**src/rtl/rr_bus_arbiter.sv**
```systemverilog
// Round-robin owner of the shared address/data/nRead/nWrite bus; grant is registered one edge after req,
// with one idle TURN cycle between owners and a forced revoke after MAX_HOLD granted cycles.
module rr_bus_arbiter #(
    parameter int NREQ     = 3,
    parameter int ADDR_W   = 16,
    parameter int DATA_W   = 256,
    parameter int MAX_HOLD = 64,
    parameter int IDX_W    = $clog2(NREQ)
) (
    input  logic                     Clk,
    input  logic                     nReset,
    input  logic [NREQ-1:0]          req,
    input  logic [NREQ*ADDR_W-1:0]   m_address,
    input  logic [NREQ-1:0]          m_nRead,
    input  logic [NREQ-1:0]          m_nWrite,
    input  logic [NREQ*DATA_W-1:0]   m_data,
    output logic [NREQ-1:0]          gnt,
    output logic [IDX_W-1:0]         owner,
    output logic                     busy,
    output logic [ADDR_W-1:0]        address,
    output logic                     nRead,
    output logic                     nWrite,
    output logic [DATA_W-1:0]        ExeDataOut,
    output logic                     timeout_err,
    output logic [IDX_W-1:0]         timeout_idx
);

    localparam int CNT_W = $clog2(MAX_HOLD + 1);

    typedef enum logic [1:0] {S_IDLE, S_GRANT, S_TURN} state_t;

    state_t             r_state, w_state_nxt;
    logic [NREQ-1:0]    r_gnt, w_gnt_nxt, w_onehot;
    logic [IDX_W-1:0]   r_owner, w_owner_nxt;
    logic [IDX_W-1:0]   r_ptr, w_ptr_nxt;
    logic [IDX_W-1:0]   r_tidx, w_tidx_nxt;
    logic [CNT_W-1:0]   r_cnt, w_cnt_nxt;
    logic               r_busy, w_busy_nxt;
    logic               r_terr, w_terr_nxt;
    logic [IDX_W-1:0]   w_win;
    logic               w_found;

    function automatic logic [IDX_W-1:0] f_wrap(input int v);
        return (v >= NREQ) ? IDX_W'(v - NREQ) : IDX_W'(v);
    endfunction

    // First set request at or above the pointer, wrapping past NREQ-1.
    always_comb begin
        w_win   = '0;
        w_found = 1'b0;
        for (int i = 0; i < NREQ; i++) begin
            if (!w_found && req[f_wrap(int'(r_ptr) + i)]) begin
                w_found = 1'b1;
                w_win   = f_wrap(int'(r_ptr) + i);
            end
        end
        w_onehot        = '0;
        w_onehot[w_win] = 1'b1;
    end

    always_comb begin
        w_state_nxt = r_state;
        w_gnt_nxt   = r_gnt;
        w_owner_nxt = r_owner;
        w_ptr_nxt   = r_ptr;
        w_tidx_nxt  = r_tidx;
        w_cnt_nxt   = r_cnt;
        w_busy_nxt  = r_busy;
        w_terr_nxt  = 1'b0;
        case (r_state)
            S_IDLE, S_TURN: begin
                if (w_found) begin
                    w_state_nxt = S_GRANT;
                    w_gnt_nxt   = w_onehot;
                    w_owner_nxt = w_win;
                    w_busy_nxt  = 1'b1;
                    w_cnt_nxt   = CNT_W'(1);
                end else begin
                    w_state_nxt = S_IDLE;
                    w_gnt_nxt   = '0;
                    w_busy_nxt  = 1'b0;
                end
            end
            S_GRANT: begin
                if (!req[r_owner] || r_cnt >= CNT_W'(MAX_HOLD)) begin
                    w_state_nxt = S_TURN;
                    w_gnt_nxt   = '0;
                    w_busy_nxt  = 1'b0;
                    w_cnt_nxt   = '0;
                    w_ptr_nxt   = f_wrap(int'(r_owner) + 1);
                    if (req[r_owner]) begin
                        w_terr_nxt = 1'b1;
                        w_tidx_nxt = r_owner;
                    end
                end else begin
                    w_cnt_nxt = r_cnt + CNT_W'(1);
                end
            end
            default: begin
                w_state_nxt = S_IDLE;
                w_gnt_nxt   = '0;
                w_busy_nxt  = 1'b0;
            end
        endcase
    end

    always_ff @(posedge Clk or negedge nReset) begin
        if (!nReset) begin
            r_state <= S_IDLE;
            r_gnt   <= '0;
            r_owner <= '0;
            r_ptr   <= '0;
            r_tidx  <= '0;
            r_cnt   <= '0;
            r_busy  <= 1'b0;
            r_terr  <= 1'b0;
        end else begin
            r_state <= w_state_nxt;
            r_gnt   <= w_gnt_nxt;
            r_owner <= w_owner_nxt;
            r_ptr   <= w_ptr_nxt;
            r_tidx  <= w_tidx_nxt;
            r_cnt   <= w_cnt_nxt;
            r_busy  <= w_busy_nxt;
            r_terr  <= w_terr_nxt;
        end
    end

    // Only the registered owner's slice can ever reach the shared bus.
    always_comb begin
        address    = '0;
        nRead      = 1'b1;
        nWrite     = 1'b1;
        ExeDataOut = '0;
        if (r_busy) begin
            address    = m_address[int'(r_owner)*ADDR_W +: ADDR_W];
            nRead      = m_nRead[r_owner];
            nWrite     = m_nWrite[r_owner];
            ExeDataOut = m_data[int'(r_owner)*DATA_W +: DATA_W];
        end
    end

    assign gnt         = r_gnt;
    assign owner       = r_owner;
    assign busy        = r_busy;
    assign timeout_err = r_terr;
    assign timeout_idx = r_tidx;

endmodule

```
**config.mk**
```make
export PLATFORM = asap7
export DESIGN_NAME = rr_bus_arbiter
export DESIGN_NICKNAME = d
export VERILOG_FILES = /design/src/rtl/rr_bus_arbiter.sv
export SDC_FILE = /design/constraint.sdc
export NUM_CORES = 1
export LEC_CHECK = 0
export BUFFER_PORTS_ARGS = -buffer_cell BUFx4_ASAP7_75t_R
export CELL_PAD_IN_SITES_DETAIL_PLACEMENT = 1
export CELL_PAD_IN_SITES_GLOBAL_PLACEMENT = 1
export CORE_AREA = 1.2 1.2 36.5 36.7
export CORNER = BC
export CTS_CLUSTER_SIZE = 14
export DETAILED_ROUTE_END_ITERATION = 8
export DIE_AREA = 0 0 37.7 37.9
export PLACE_DENSITY_LB_ADDON = 0.1
export SKIP_LAST_GASP = 1
export SYNTH_ARGS = -nofsm -noshare
export SYNTH_HDL_FRONTEND = slang
export SYNTH_SLANG_ARGS = --single-unit
```
**constraint.sdc**
```tcl
# times in ps, capacitances in fF
create_clock -name Clk -period 209 [get_ports Clk]
set_clock_uncertainty 5 [all_clocks]
set_input_delay 52.25 -clock Clk [delete_from_list [all_inputs] [get_ports Clk]]
set_output_delay 52.25 -clock Clk [all_outputs]
set_load 3 [all_outputs]
```
**asap7_excerpts/config.mk**
```make
# Excerpt of asap7/config.mk
# A value set with ?= is a default, which the design's own settings replace.
export DONT_USE_CELLS          = *x1p*_ASAP7* *xp*_ASAP7*
export DONT_USE_CELLS          += SDF* ICG*
export PLACE_DENSITY ?= 0.60
export MIN_ROUTING_LAYER       ?= M2
export MIN_CLK_ROUTING_LAYER   ?= M4
export MAX_ROUTING_LAYER       ?= M7
```
**asap7_excerpts/tech.lef**
```lef
# Excerpt of asap7/lef/asap7_tech_1x_201209.lef
LAYER M1
  TYPE ROUTING ;
  DIRECTION VERTICAL ;
  PITCH 0.036 ;
  WIDTH 0.018 ;
END M1
LAYER M2
  TYPE ROUTING ;
  DIRECTION HORIZONTAL ;
  WIDTH 0.018 ;
  PITCH 0.045 0.036 ;
END M2
LAYER M3
  TYPE ROUTING ;
  DIRECTION VERTICAL ;
  PITCH 0.036 ;
  WIDTH 0.018 ;
END M3
LAYER M4
  TYPE ROUTING ;
  DIRECTION HORIZONTAL ;
  PITCH 0.048 ;
  WIDTH 0.024 ;
END M4
LAYER M5
  TYPE ROUTING ;
  DIRECTION VERTICAL ;
  PITCH 0.048 ;
  WIDTH 0.024 ;
END M5
LAYER M6
  TYPE ROUTING ;
  DIRECTION HORIZONTAL ;
  PITCH 0.064 ;
  WIDTH 0.032 ;
END M6
LAYER M7
  TYPE ROUTING ;
  DIRECTION VERTICAL ;
  PITCH 0.064 ;
  WIDTH 0.032 ;
  TYPE ROUTING ;
  DIRECTION VERTICAL ;
END M7
# Excerpt of asap7/lef/asap7sc7p5t_28_R_1x_220121a.lef
SITE asap7sc7p5t
  CLASS CORE ;
  SIZE 0.054 BY 0.270 ;
END asap7sc7p5t
```
**asap7_excerpts/setRC.tcl**
```tcl
# Excerpt of asap7/setRC.tcl
# kohm/um and fF/um, for estimates until the routed wires are extracted.
set_layer_rc -layer M2 -resistance 4.62311E-02 -capacitance 1.84542E-01
set_layer_rc -layer M3 -resistance 3.63251E-02 -capacitance 1.53955E-01
set_layer_rc -layer M4 -resistance 2.03083E-02 -capacitance 1.89434E-01
set_layer_rc -layer M5 -resistance 1.93005E-02 -capacitance 1.71593E-01
set_layer_rc -layer M6 -resistance 1.18619E-02 -capacitance 1.76146E-01
set_layer_rc -layer M7 -resistance 1.25311E-02 -capacitance 1.47030E-01
set_wire_rc -signal -resistance 3.23151E-02 -capacitance 1.73323E-01
set_wire_rc -clock -resistance 5.13971E-02 -capacitance 1.44549E-01
```
**asap7_excerpts/cells.lib**
```liberty
/* Parts of the Liberty data used for synthesis and timing (excerpt, values as in the source). It
   holds, for a selection of cell families, the type with the most instances after synthesis (run
   1). Some cells of the worst setup path after layout (run 1) are included. Delay tables are given
   for some arcs of that path, cut to the rows and columns near its slews and loads. Of an arc's
   conditions, only those that set its delay on the path are kept. All files have the units and
   conditions of the first. Everything else is left out. */
/* asap7/lib/NLDM/asap7sc7p5t_AO_RVT_FF_nldm_211120.lib.gz */
library (asap7sc7p5t_AO_RVT_FF_nldm_211120) {
  delay_model : table_lookup;
  capacitive_load_unit (1,ff);
  leakage_power_unit : "1pW";
  time_unit : "1ps";
  voltage_unit : "1V";
  input_threshold_pct_fall : 50;
  input_threshold_pct_rise : 50;
  nom_temperature : 0;
  nom_voltage : 0.77;
  output_threshold_pct_fall : 50;
  output_threshold_pct_rise : 50;
  slew_lower_threshold_pct_fall : 10;
  slew_lower_threshold_pct_rise : 10;
  slew_upper_threshold_pct_fall : 90;
  slew_upper_threshold_pct_rise : 90;
  operating_conditions (PVT_0P77V_0C) {
    process : 1;
    temperature : 0;
    voltage : 0.77;
  }
  lu_table_template (delay_template_7x7_x1) {
    variable_1 : input_net_transition;
    variable_2 : total_output_net_capacitance;
  }
  cell (AO21x1_ASAP7_75t_R) {
    area : 0.08748;
    leakage_power () {
      value : 82.0151;
    }
    pin (Y) {
      direction : output;
      function : "(A1 * A2) + (B)";
      max_capacitance : 46.08;
      timing () {
        related_pin : "B";
        timing_sense : positive_unate;
        timing_type : combinational;
        when : "(!A1 * A2)";
        cell_fall (delay_template_7x7_x1) {
          index_1 ("5, 10, 20");
          index_2 ("0.72, 1.44, 2.88");
          values ( \
            "14.9859, 17.1689, 20.9613", \
            "16.1007, 18.2854, 22.0666", \
            "18.1893, 20.3957, 24.1997" \
          );
        }
      }
    }
    pin (A1) {
      direction : input;
      capacitance : 0.620008;
      rise_capacitance : 0.620008;
      fall_capacitance : 0.611597;
    }
    pin (A2) {
      direction : input;
      capacitance : 0.634173;
      rise_capacitance : 0.634173;
      fall_capacitance : 0.634001;
    }
    pin (B) {
      direction : input;
      capacitance : 0.634463;
      rise_capacitance : 0.626818;
      fall_capacitance : 0.634463;
    }
  }
  cell (AO22x1_ASAP7_75t_R) {
    area : 0.13122;
    pin (Y) {
      direction : output;
      function : "(A1 * A2) + (B1 * B2)";
      max_capacitance : 46.08;
      timing () {
        related_pin : "B1";
        timing_sense : positive_unate;
        timing_type : combinational;
        when : "(!A1 * A2 * B2)";
        cell_fall (delay_template_7x7_x1) {
          index_1 ("5, 10");
          index_2 ("0.72, 1.44");
          values ( \
            "17.9028, 20.2715", \
            "19.3033, 21.6672" \
          );
        }
      }
    }
    pin (A1) {
      direction : input;
      capacitance : 0.415121;
      rise_capacitance : 0.415121;
      fall_capacitance : 0.414887;
    }
    pin (A2) {
      direction : input;
      capacitance : 0.451093;
      rise_capacitance : 0.445555;
      fall_capacitance : 0.451093;
    }
    pin (B1) {
      direction : input;
      capacitance : 0.439486;
      rise_capacitance : 0.439486;
      fall_capacitance : 0.434294;
    }
    pin (B2) {
      direction : input;
      capacitance : 0.466129;
      rise_capacitance : 0.466129;
      fall_capacitance : 0.465552;
    }
  }
}
/* asap7/lib/NLDM/asap7sc7p5t_INVBUF_RVT_FF_nldm_220122.lib.gz */
library (asap7sc7p5t_INVBUF_RVT_FF_nldm_211120) {
  lu_table_template (delay_template_7x7_x1) {
    variable_1 : input_net_transition;
    variable_2 : total_output_net_capacitance;
  }
  cell (BUFx10_ASAP7_75t_R) {
    area : 0.20412;
    pin (Y) {
      direction : output;
      function : "A";
      max_capacitance : 368.64;
      timing () {
        related_pin : "A";
        timing_sense : positive_unate;
        timing_type : combinational;
        cell_fall (delay_template_7x7_x1) {
          index_1 ("20, 40, 80");
          index_2 ("11.52, 23.04");
          values ( \
            "23.0289, 26.5795", \
            "28.781, 32.426", \
            "36.8139, 40.6709" \
          );
        }
      }
    }
    pin (A) {
      direction : input;
      capacitance : 1.3354;
      rise_capacitance : 1.33381;
      fall_capacitance : 1.3354;
    }
  }
  cell (BUFx12f_ASAP7_75t_R) {
    area : 0.26244;
    pin (Y) {
      direction : output;
      function : "A";
      max_capacitance : 368.64;
      timing () {
        related_pin : "A";
        timing_sense : positive_unate;
        timing_type : combinational;
        cell_fall (delay_template_7x7_x1) {
          index_1 ("5, 10");
          index_2 ("5.76, 11.52");
          values ( \
            "12.252, 13.9989", \
            "13.8548, 15.603" \
          );
        }
      }
    }
    pin (A) {
      direction : input;
      capacitance : 2.60175;
      rise_capacitance : 2.60175;
      fall_capacitance : 2.59691;
    }
  }
  cell (BUFx2_ASAP7_75t_R) {
    area : 0.0729;
    leakage_power () {
      value : 86.9786;
    }
    pin (Y) {
      direction : output;
      function : "A";
      max_capacitance : 92.16;
    }
    pin (A) {
      direction : input;
      capacitance : 0.577042;
      rise_capacitance : 0.577042;
      fall_capacitance : 0.576706;
    }
  }
}
/* asap7/lib/NLDM/asap7sc7p5t_SIMPLE_RVT_FF_nldm_211120.lib.gz */
library (asap7sc7p5t_SIMPLE_RVT_FF_nldm_250407) {
  lu_table_template (delay_template_7x7) {
    variable_1 : input_net_transition;
    variable_2 : total_output_net_capacitance;
  }
  cell (AND2x2_ASAP7_75t_R) {
    area : 0.08748;
    cell_leakage_power : 91.3895;
    leakage_power () {
      value : 91.3895;
    }
    pin (Y) {
      direction : output;
      function : "(A * B)";
      max_capacitance : 92.16;
      timing () {
        related_pin : "A";
        timing_sense : positive_unate;
        timing_type : combinational;
        cell_fall (delay_template_7x7) {
          index_1 ("5, 10");
          index_2 ("1.44, 2.88");
          values ( \
            "14.7889, 17.0451", \
            "16.4898, 18.7461" \
          );
        }
      }
    }
    pin (A) {
      direction : input;
      capacitance : 0.565527;
      rise_capacitance : 0.565527;
      fall_capacitance : 0.554236;
    }
    pin (B) {
      direction : input;
      capacitance : 0.577011;
      rise_capacitance : 0.576139;
      fall_capacitance : 0.577011;
    }
  }
}
/* asap7/lib/NLDM/asap7sc7p5t_SEQ_RVT_FF_nldm_220123.lib */
library (asap7sc7p5t_SEQ_RVT_FF_nldm_220123) {
  lu_table_template (delay_template_7x7) {
    variable_1 : input_net_transition;
    variable_2 : total_output_net_capacitance;
  }
  cell (DFFASRHQNx1_ASAP7_75t_R) {
    area : 0.37908;
    pin (QN) {
      direction : output;
      function : "IQN";
      max_capacitance : 46.08;
      timing () {
        related_pin : "CLK";
        timing_sense : non_unate;
        timing_type : rising_edge;
        cell_fall (delay_template_7x7) {
          index_1 ("10, 20, 40");
          index_2 ("2.88, 5.76");
          values ( \
            "48.2945, 57.9249", \
            "51.0991, 60.73", \
            "55.2367, 64.8754" \
          );
        }
      }
    }
    pin (CLK) {
      direction : input;
      capacitance : 0.503152;
      rise_capacitance : 0.503152;
      fall_capacitance : 0.502958;
    }
    pin (D) {
      direction : input;
      capacitance : 0.623429;
      rise_capacitance : 0.623429;
      fall_capacitance : 0.620511;
    }
    pin (RESETN) {
      direction : input;
      capacitance : 0.802909;
      rise_capacitance : 0.802909;
      fall_capacitance : 0.800303;
    }
    pin (SETN) {
      direction : input;
      capacitance : 1.16446;
      rise_capacitance : 1.16211;
      fall_capacitance : 1.16446;
    }
    ff (IQN,IQNN) {
      clear : "!SETN";
      clocked_on : "CLK";
      next_state : "!D";
      preset : "!RESETN";
    }
  }
}
```
## Use of the excerpt's cells after synthesis (run 1)

Instances and area:

| cell type | count | area of all instances (um^2) |
|---|---|---|
| AND2x2 | 550 | 48.114 |
| AO21x1 | 292 | 25.544 |
| AO22x1 | 274 | 35.954 |
| BUFx2 | 150 | 10.935 |
| DFFASRHQNx1 | 19 | 7.203 |
| types not in the excerpt (20) | 66 | 5.672 |
| total | 1351 | 133.422 |

## Slew, load and delay along the final worst setup path (run 1)

With extracted wires. A load is pins plus wire; the timer also models wire resistance, so a delay can differ from the table's value at that load.

| launch | value |
|---|---|
| path type | reg-to-output |
| clock arrival at the launching flip-flop | 35.0 ps |

Arcs:

| cell type | pins | transitions | input wire delay (ps) | input slew (ps) | output load (fF) | arc delay (ps) | arrival at the output (ps) |
|---|---|---|---|---|---|---|---|
| DFFASRHQNx1 | CLK to QN | rise to fall | 0.0 | 12.6 | 2.97 | 49.2 | 84.2 |
| BUFx10 | A to Y | fall to fall | 0.2 | 27.7 | 12.53 | 24.4 | 108.9 |
| BUFx3 | A to Y | fall to fall | 3.3 | 16.6 | 2.69 | 17.1 | 129.3 |
| BUFx12f | A to Y | fall to fall | 0.2 | 8.3 | 10.84 | 13.7 | 143.2 |
| BUFx3 | A to Y | fall to fall | 3.7 | 15.0 | 2.55 | 16.5 | 163.4 |
| AND2x2 | A to Y | fall to fall | 0.1 | 7.9 | 0.72 | 14.6 | 178.2 |
| AO21x1 | B to Y | fall to fall | 0.1 | 5.5 | 1.20 | 16.5 | 194.7 |
| AO22x1 | B1 to Y | fall to fall | 0.2 | 9.6 | 0.63 | 18.9 | 213.8 |
| AND2x2 | B to Y | fall to fall | 0.0 | 9.8 | 0.72 | 14.4 | 228.2 |
| BUFx4 | A to Y | fall to fall | 0.1 | 6.4 | 3.70 | 19.9 | 248.2 |

| at the end point | value |
|---|---|
| arrival time | 248.7 ps |
| required time | 151.8 ps |
| path slack | -97.0 ps |

==> results.py, run 1 <==
metrics = {
    "detailed_routing": {
        "ant_nets": 0,
        "drt_first_iter_violations": 151,
        "firstDrtPassIters": 3,
        "drc": 0,
        "wirelength_mm": 11.7,
        "vias": 18500,
        "routedWlPerCell_um": 4.21,
        "drt-vias-per-instance": 6.66,
    },
    "placement": {
        "dp_hpwl_mm": 10.3,
        "gp_congestion": 0.604,
        "port_buffers": 1109,
        "preCtsSetupSlack_ps": -61.9,
        "dp.cells": 2764,
        "place_area_um2": 259,
    },
    "global_routing": {
        "track_usage": 0.0935,
        "grt_pass1_vias": 18600,
        "grt_max_degree": 43,
        "overflow": 0,
        "grt_pass1_wl_mm": 15.2,
    },
    "synthesis": {
        "netlist_area_um2": 133,
        "yosysTopAreaCell": "AND2x2",
        "synth_top_area_frac": 0.361,
        "avgSynthCellArea_um2": 0.0988,
        "synth_cell_type_count": 25,
        "yosysSeqAreaShare": 0.0540,
        "synth-async-reset-ratio": 1.00,
        "ys_warn_count": 1,
        "synth_common_cells": "AND2x2 (550), AO21x1 (292), AO22x1 (274), BUFx2 (150), INVx1 (21)",
        "yosysMostFrequentCell": "AND2x2",
        "ys_seq_elements": 19,
        "synth_area_leaders": "AND2x2 (36%), AO22x1 (27%), AO21x1 (19%)",
        "synthCells": 1351,
        "synth_ff_type": "DFFASRHQNx1",
    },
    "worst_setup_path": {
        "critPathRequiredTime_ps": 152,
        "end_kind": "primary output",
        "path_class": "flop to primary output",
        "cp_max_fo": 12,
        "worstPathArrival_ps": 249,
        "rr_worst_depth": 9,
        "startpoint_type": "flop",
    },
    "timing": {
        "hold_viol": 0,
        "fin_ws_ps": -97.0,
        "layout_min_cycle_time_ps": 306,
        "max_slew.worst_pin.slew_ps": 103,
        "final-setup-viol-count": 291,
        "slew_headroom": 0.679,
        "fmax_mhz": 3270,
        "slew_violations": 0,
        "timing.hold.ws_ps": 15.9,
        "rsz0062_at_grt": "yes",
        "post-route-period-util": 1.46,
    },
    "floorplanning": {
        "start_util": 0.108,
        "core-area_um2": 1240,
        "die_h_um": 37.9,
        "dieArea_um2": 1430,
        "io_pins": 1110,
        "die_x_um": 37.7,
        "fp-row-count": 130,
    },
    "run_status": {
        "violations": "negative setup slack",
        "status": "complete, but fails checks",
    },
    "clock_tree": {
        "holdBufCountCts": 0,
        "clk_latency_ps": 35,
        "cts_tree": "built",
        "clkSinkCount": 19,
        "clockBufferDepth": 2,
        "cts_made_buffers": 3,
        "cts_root_buf": "BUFx8",
        "h-tree-depth": 1,
        "cts.clk_slew.worst_paths_ps": 13,
    },
    "flow_run": {
        "cap_violations": 0,
    },
    "power": {
        "finalPower_w": 0.0104,
        "power.density_nw_per_um2": 39700,
        "leakage_nw": 183,
        "peakVddDrop_mv": 7.35,
    },
    "final_layout": {
        "area_growth_syn_to_layout_pct": 96.4,
        "stdcell_count": 2779,
        "layout.nets": 3281,
        "design_area_um2": 262,
        "diodes": 0,
        "drive_gt1_frac": 0.735,
    },
    "hold_path": {
        "hold_path.class": "input pin to asynchronous set/reset pin",
    },
}
## cell families (layout without fill, tap and decap cells)
group / after synthesis / count (layout) / synth area share
flops: 19 / 19 / 0.0540
other cells: 1 / 19 / 0.000328
buf+inv: 176 / 1260 / 0.0931
simple gates: 572 / 572 / 0.376
compound gates: 582 / 582 / 0.476
xor+xnor: 1 / 1 / 0.00120
## registers in the layout, indices dropped and copies added (netlist names)
signal / count
r_cnt: 7
gnt: 3
owner: 2
r_ptr: 2
timeout_idx: 2
busy: 1
r_state: 1
timeout_err: 1
## final cells by class
type | instances | area, um2
inverter | 23 | 1.17
sequential | 19 | 7.20
tap | 326 | 9.51
multi-input combinational | 1155 | 114
clock buffer | 4 | 0.758
tie | 19 | 0.831
fill | 6481 | 974
timing repair buffer | 1233 | 129
## metrics by stage
| step | TNS [ps] | util |
|---|---|---|
| after floorplan | -1112 | - |
| after global placement | -13395 | 0.209 |
| after detailed placement | -13488 | 0.209 |
| after CTS | -24289 | 0.211 |
| after global routing | -27323 | 0.212 |
| final | -23723 | 0.212 |
## where the power goes
part	switching, W	internal (W)
Clock	0.0000510	0.0000972
Combinational	0.00436	0.00568
Sequential	0.0000381	0.000163
## per-layer routing
layer | track usage | wire (um) | vias up | share of wire
M3 | 0.142 | 4050 | 1536 | 0.35
M6 | 0 | 0 | 2 | 0
M1 | - | - | 6945 | -
M2 | 0.167 | 3890 | 9238 | 0.33
M7 | 0 | 2 | - | 0.00017
M5 | 0.0944 | 2080 | 12 | 0.18
M4 | 0.0709 | 1690 | 776 | 0.14
## final timing paths
kind	startpoint	endpoint	slack, ps
max reg2reg	owner[1]	r_cnt[4]	-35
min in group Clk	gnt[0]	gnt[0]	43
min reg2reg	gnt[0]	gnt[0]	43
min	nReset	timeout_idx[0]	16
max in group asynchronous	nReset	r_cnt[6]	168
max	owner[0]	ExeDataOut[237]	-97
## layout by cell type, fill, tap and decap left out, drive strengths merged
master	instances
INV	23
AO21	293
OA21	5
BUF	1237
AO32	4
AO221	3
AO22	274
XNOR2	1
AND2	551
NAND2	2
NOR2	4
OAI21	2
DFFASRHQN	19
TIEHI	19
AND5	1
OR3	2
OR2	4
AND3	8
AOI221	1
## timing repair
item | 4_1_cts | 5_1_grt
resized for setup | 18 | 9
endpoints found under the setup margin | 293 | 293
cloned | 2 | 2
setup buffers | 1 | 6
## worst max-delay path: stages (launching register included)
cell and delay (ps):
DFFASRHQNx1 49, BUFx10 24, BUFx3 17, BUFx12f 14, BUFx3 17, AND2x2 15, AO21x1 16, AO22x1 19
AND2x2 14, BUFx4 20
No activity file was read; power rests on OpenSTA's default activity.
==> run 2, diff against run 1 <==
==> constraint.sdc (replaced) <==
# times in ps, capacitances in fF
create_clock -name Clk -period 270 [get_ports Clk]
set_clock_uncertainty 5 [all_clocks]
set_input_delay 67.5 -clock Clk [delete_from_list [all_inputs] [get_ports Clk]]
set_output_delay 67.5 -clock Clk [all_outputs]
set_load 3 [all_outputs]
==> results.py, run 2 (synthesis results as in run 1) <==
metrics = {
    "floorplanning": {
        "io_pins": 1110,
        "die_x_um": 37.7,
        "fp-row-count": 130,
        "dieArea_um2": 1430,
        "core-area_um2": 1240,
        "start_util": 0.108,
        "die_h_um": 37.9,
    },
    "run_status": {
        "status": "complete, but fails checks",
        "violations": "negative setup slack",
    },
    "global_routing": {
        "top_usage_layer": "M2",
        "overflow": 0,
        "grtUsagem3": 0.153,
        "grt_use_m4": 0.0806,
        "grt_max_degree": 44,
        "grt_pass1_wl_mm": 15.6,
        "gr-usage-m2": 0.171,
        "grt_pass1_vias": 18500,
        "track_usage": 0.0965,
    },
    "timing": {
        "fin_ws_ps": -43.6,
        "slew_headroom": 0.750,
        "layout_min_cycle_time_ps": 314,
        "post-route-period-util": 1.16,
        "fmax_mhz": 3190,
        "slew_violations": 0,
        "timing.hold.ws_ps": 32.7,
        "timing.setup.tns_ps": -9697,
        "max_slew.worst_pin.slew_ps": 80.0,
        "hold_viol": 0,
        "rsz0062_at_grt": "yes",
        "final-setup-viol-count": 274,
    },
    "clock_tree": {
        "cts_made_buffers": 3,
        "clockBufferDepth": 2,
        "cts_root_buf": "BUFx8",
        "cts.clk_slew.worst_paths_ps": 12,
        "holdBufCountCts": 0,
        "cts_tree": "built",
        "clkSinkCount": 19,
        "clk_latency_ps": 35,
        "h-tree-depth": 1,
    },
    "worst_setup_path": {
        "critPathRequiredTime_ps": 198,
        "timing.rr.start": "owner[1]",
        "cp_cell_sequence": "BUFx6f, BUFx12f, BUFx12f, AND2x2, AO21x1, AO22x1, AND2x2, BUFx4",
        "cp_slowest_stage_delay_ps": 48,
        "startpoint_type": "flop",
        "worstPathArrival_ps": 241,
        "rr_worst_depth": 8,
        "path_delay_family": "buffers and inverters",
        "cp_slowest_cell": "DFFASRHQNx1",
        "path_class": "flop to primary output",
        "end_kind": "primary output",
        "r2r_end": "r_cnt[3]",
        "r2r_slack_ps": 26,
        "cp_max_fo": 9,
        "cp_num_buf_inv": 4,
    },
    "detailed_routing": {
        "routedWlPerCell_um": 4.41,
        "wirelength_mm": 12.3,
        "drc": 0,
        "ant_nets": 0,
        "firstDrtPassIters": 4,
        "drt-vias-per-instance": 6.73,
        "drt_first_iter_violations": 189,
        "dr_wl_m4_mm": 1.89,
        "wl_m2_mm": 4.10,
        "wl_m3_mm": 4.48,
        "vias": 18800,
    },
    "final_layout": {
        "drive_gt1_frac": 0.747,
        "postLayoutCoreUtil": 0.221,
        "layout_common_cells": "BUFx4 (1087), AND2x2 (481), AO21x1 (292)",
        "diodes": 0,
        "largest_reg_flops": 7,
        "top_register": "r_cnt",
        "layout_commonest_cell": "BUFx4",
        "area_growth_syn_to_layout_pct": 105,
        "layout.nets": 3292,
    },
    "placement": {
        "gp_congestion": 0.598,
        "dp_hpwl_mm": 10.4,
        "port_buffers": 1109,
    },
    "power": {
        "leakage_nw": 200,
        "power.density_nw_per_um2": 31900,
        "peakVddDrop_mv": 3.91,
    },
    "hold_path": {
        "hold_path.class": "input pin to asynchronous set/reset pin",
    },
    "flow_run": {
        "cap_violations": 0,
    },
}
-- run 2: cell types whose count changed in the layout (fill, tap and decap cells not counted), moves of 2 or more --
cell	delta
BUFx6f	+6
BUFx2	+2
BUFx4f	+15
AO22x2	+27
BUFx3	-20
AND2x4	+66
BUFx12f	+33
AND2x2	-67
AO22x1	-27
BUFx4	-25
-- run 2: how the worst max path moves through the flow --
stage          startpoint              end  slack, ps  depth (start not counted)
5_1_grt          owner[0]   ExeDataOut[67]        -51                          7
4_1_cts          owner[0]  ExeDataOut[254]        -42                          8
2_1_floorplan    owner[1]    ExeDataOut[0]         29                          7
3_3_place_gp     owner[0]  ExeDataOut[254]         -8                          8
3_5_place_dp     owner[0]  ExeDataOut[254]        -10                          8
6_report         owner[0]   ExeDataOut[21]        -44                          8
-- run 2: metal layers --
layer  vias to the layer above  part of all wire
M2                        9577              0.33
M6                           0                 0
M1                        6967                 -
M5                           0              0.15
M7                           -                 0
M3                        1560              0.36
M4                         668              0.15
-- run 2: cell type report --
type | count | area, um2
tie cells | 19 | 0.831
fillers | 6481 | 962
clock buffers | 4 | 0.598
repair inverters | 1 | 0.0875
repair buffers | 1243 | 136
inverters | 23 | 1.21
flip-flops and latches | 19 | 7.20
well taps | 326 | 9.51
multi-input cells | 1155 | 118
-- run 2: timing repair --
item | 4_1_cts | 5_1_grt
pin swaps | 20 | 36
resized for setup | 108 | 156
setup buffers | 7 | 10
setup endpoints to repair | 274 | 274
gates cloned | 10 | 17
-- run 2: metrics by stage --
step / cells / power [W] / area [um2] / setup WS, ps
2_1_floorplan: 1369 / 0.00491 / 134 / 29.3
3_3_place_gp: 2743 / 0.00784 / 257 / -8.06
3_5_place_dp: 2743 / 0.00783 / 257 / -9.57
4_1_cts: 2764 / 0.00836 / 265 / -41.7
5_1_grt: 2790 / 0.00913 / 273 / -51.4
6_report: 2790 / 0.00873 / 273 / -43.6
-- run 2: power breakdown --
group          switching (W)  total [W]  internal [W]
sequential         0.0000259   0.000152      0.000126
clock              0.0000381  0.0000933     0.0000552
combinational        0.00363    0.00848       0.00485
total                0.00369    0.00873       0.00504
==> run 3, diff against run 2 <==
--- a/config.mk
+++ b/config.mk
@@ -14,6 +14,7 @@
 export DETAILED_ROUTE_END_ITERATION = 8
 export DIE_AREA = 0 0 37.7 37.9
 export PLACE_DENSITY_LB_ADDON = 0.1
+export SETUP_SLACK_MARGIN = 30.0
 export SKIP_LAST_GASP = 1
 export SYNTH_ARGS = -nofsm -noshare
 export SYNTH_HDL_FRONTEND = slang
==> results.py, run 3 (synthesis results as in run 1) <==
metrics = {
    "worst_setup_path": {
        "path_class": "flop to primary output",
        "cp_max_fo": 19,
        "cp_num_buf_inv": 4,
        "startpoint_type": "flop",
        "timing.rr.start": "owner[1]",
        "path_delay_family": "buffers and inverters",
        "cp_slowest_stage_delay_ps": 48,
        "critPathRequiredTime_ps": 198,
        "cp_cell_sequence": "BUFx6f, BUFx12f, BUFx12f, AND2x4, AO21x1, AO22x2, AND2x2, BUFx4",
        "cp_slowest_cell": "DFFASRHQNx1",
        "rr_worst_depth": 7,
        "path_common_cell": "BUFx12f",
        "worstPathArrival_ps": 242,
        "r2r_slack_ps": 25,
        "end_kind": "primary output",
        "r2r_end": "r_cnt[3]",
    },
    "timing": {
        "fin_ws_ps": -44.7,
        "fmax_mhz": 3180,
        "slew_violations": 0,
        "hold_viol": 0,
        "timing.hold.ws_ps": 32.7,
        "post-route-period-util": 1.17,
        "final-setup-viol-count": 274,
        "layout_min_cycle_time_ps": 315,
        "timing.setup.tns_ps": -10251,
        "rsz0062_at_grt": "yes",
        "max_slew.worst_pin.slew_ps": 76.0,
        "slew_headroom": 0.762,
    },
    "final_layout": {
        "layout.nets": 3295,
        "top_register": "r_cnt",
        "layout_commonest_cell": "BUFx4",
        "design_area_um2": 273,
        "layout_common_cells": "BUFx4 (1097), AND2x2 (488), AO21x1 (292)",
        "diodes": 0,
        "fillers": 6481,
        "largest_reg_flops": 7,
        "area_growth_syn_to_layout_pct": 105,
        "postLayoutCoreUtil": 0.221,
        "drive_gt1_frac": 0.741,
    },
    "run_status": {
        "status": "complete, but fails checks",
        "violations": "negative setup slack",
    },
    "detailed_routing": {
        "wirelength_mm": 12.2,
        "firstDrtPassIters": 5,
        "drc": 0,
        "drt-vias-per-instance": 6.70,
        "ant_nets": 0,
        "drt_first_iter_violations": 238,
        "routedWlPerCell_um": 4.39,
        "vias": 18700,
    },
    "clock_tree": {
        "h-tree-depth": 1,
        "clkSinkCount": 19,
        "cts_root_buf": "BUFx8",
        "holdBufCountCts": 0,
        "clk_latency_ps": 35,
        "cts.clk_slew.worst_paths_ps": 12,
        "clockBufferDepth": 2,
        "cts_tree": "built",
        "cts_made_buffers": 3,
    },
    "floorplanning": {
        "die_h_um": 37.9,
        "core-area_um2": 1240,
        "dieArea_um2": 1430,
        "die_x_um": 37.7,
        "io_pins": 1110,
        "start_util": 0.108,
        "fp-row-count": 130,
    },
    "placement": {
        "port_buffers": 1109,
        "gp_congestion": 0.598,
        "place_area_um2": 257,
        "dp_hpwl_mm": 10.4,
    },
    "global_routing": {
        "grt_pass1_wl_mm": 15.6,
        "grt_pass1_vias": 18500,
        "track_usage": 0.0964,
        "grt_max_degree": 44,
        "overflow": 0,
    },
    "power": {
        "peakVddDrop_mv": 4.19,
        "leakage_nw": 199,
        "finalPower_w": 0.00870,
        "power.density_nw_per_um2": 31800,
    },
    "hold_path": {
        "hold_path.class": "input pin to asynchronous set/reset pin",
    },
    "flow_run": {
        "cap_violations": 0,
    },
}
-- run 3: cell count changes in the layout (fill, tap and decap cells not counted), sizes merged --
cell and change:
BUF +3
-- run 3: per-layer routing --
metal / vias up / global-route usage / share of wire / wire, um
M1: 6973 / - / - / -
M2: 9507 / 0.171 / 0.33 / 4030
M3: 1579 / 0.153 / 0.36 / 4460
M4: 666 / 0.0807 / 0.16 / 1930
M5: 0 / 0.0828 / 0.15 / 1820
M6: 0 / 0 / 0 / 0
M7: - / 0 / 0 / 0
-- run 3: cell type report --
type                       instances  area [um2]  share of cell area
tie                               19       0.831             0.00304
inverter                          23        1.21             0.00443
tap                              326        9.51              0.0348
multi-input combinational       1155         118               0.430
clock buffer                       4       0.598             0.00219
timing repair inverter             1      0.0875            0.000320
timing repair buffer            1246         136               0.499
sequential                        19        7.20              0.0264
-- run 3: power breakdown --
part           leakage [nW]  switching [W]  internal (W)   total, W
clock                 0.500      0.0000380     0.0000552  0.0000932
combinational           196        0.00360       0.00485    0.00845
sequential             2.02      0.0000295      0.000126   0.000156
-- run 3: stage by stage --
stage | cells | setup slack [ps]
CTS | 2763 | -41.7
floorplan | 1369 | 29.3
finish | 2793 | -44.7
global route | 2793 | -53.9
detailed placement | 2743 | -9.57
global placement | 2743 | -8.06
-- run 3: worst max path at each step --
| stage | to | start | cells past startpoint | slack, ps |
|---|---|---|---|---|
| floorplan | ExeDataOut[0] | owner[1] | 7 | 29 |
| global placement | ExeDataOut[254] | owner[0] | 8 | -8 |
| detailed placement | ExeDataOut[254] | owner[0] | 8 | -10 |
| CTS | ExeDataOut[254] | owner[0] | 8 | -42 |
| global route | ExeDataOut[255] | owner[0] | 9 | -54 |
| finish | ExeDataOut[166] | owner[0] | 8 | -45 |
-- run 3: timing repair --
action                     4_1_cts  5_1_grt
gates resized for setup        102      127
setup endpoints to repair      284      284
cloned                          10       15
pin swaps                       20       27
setup buffers                    6       15
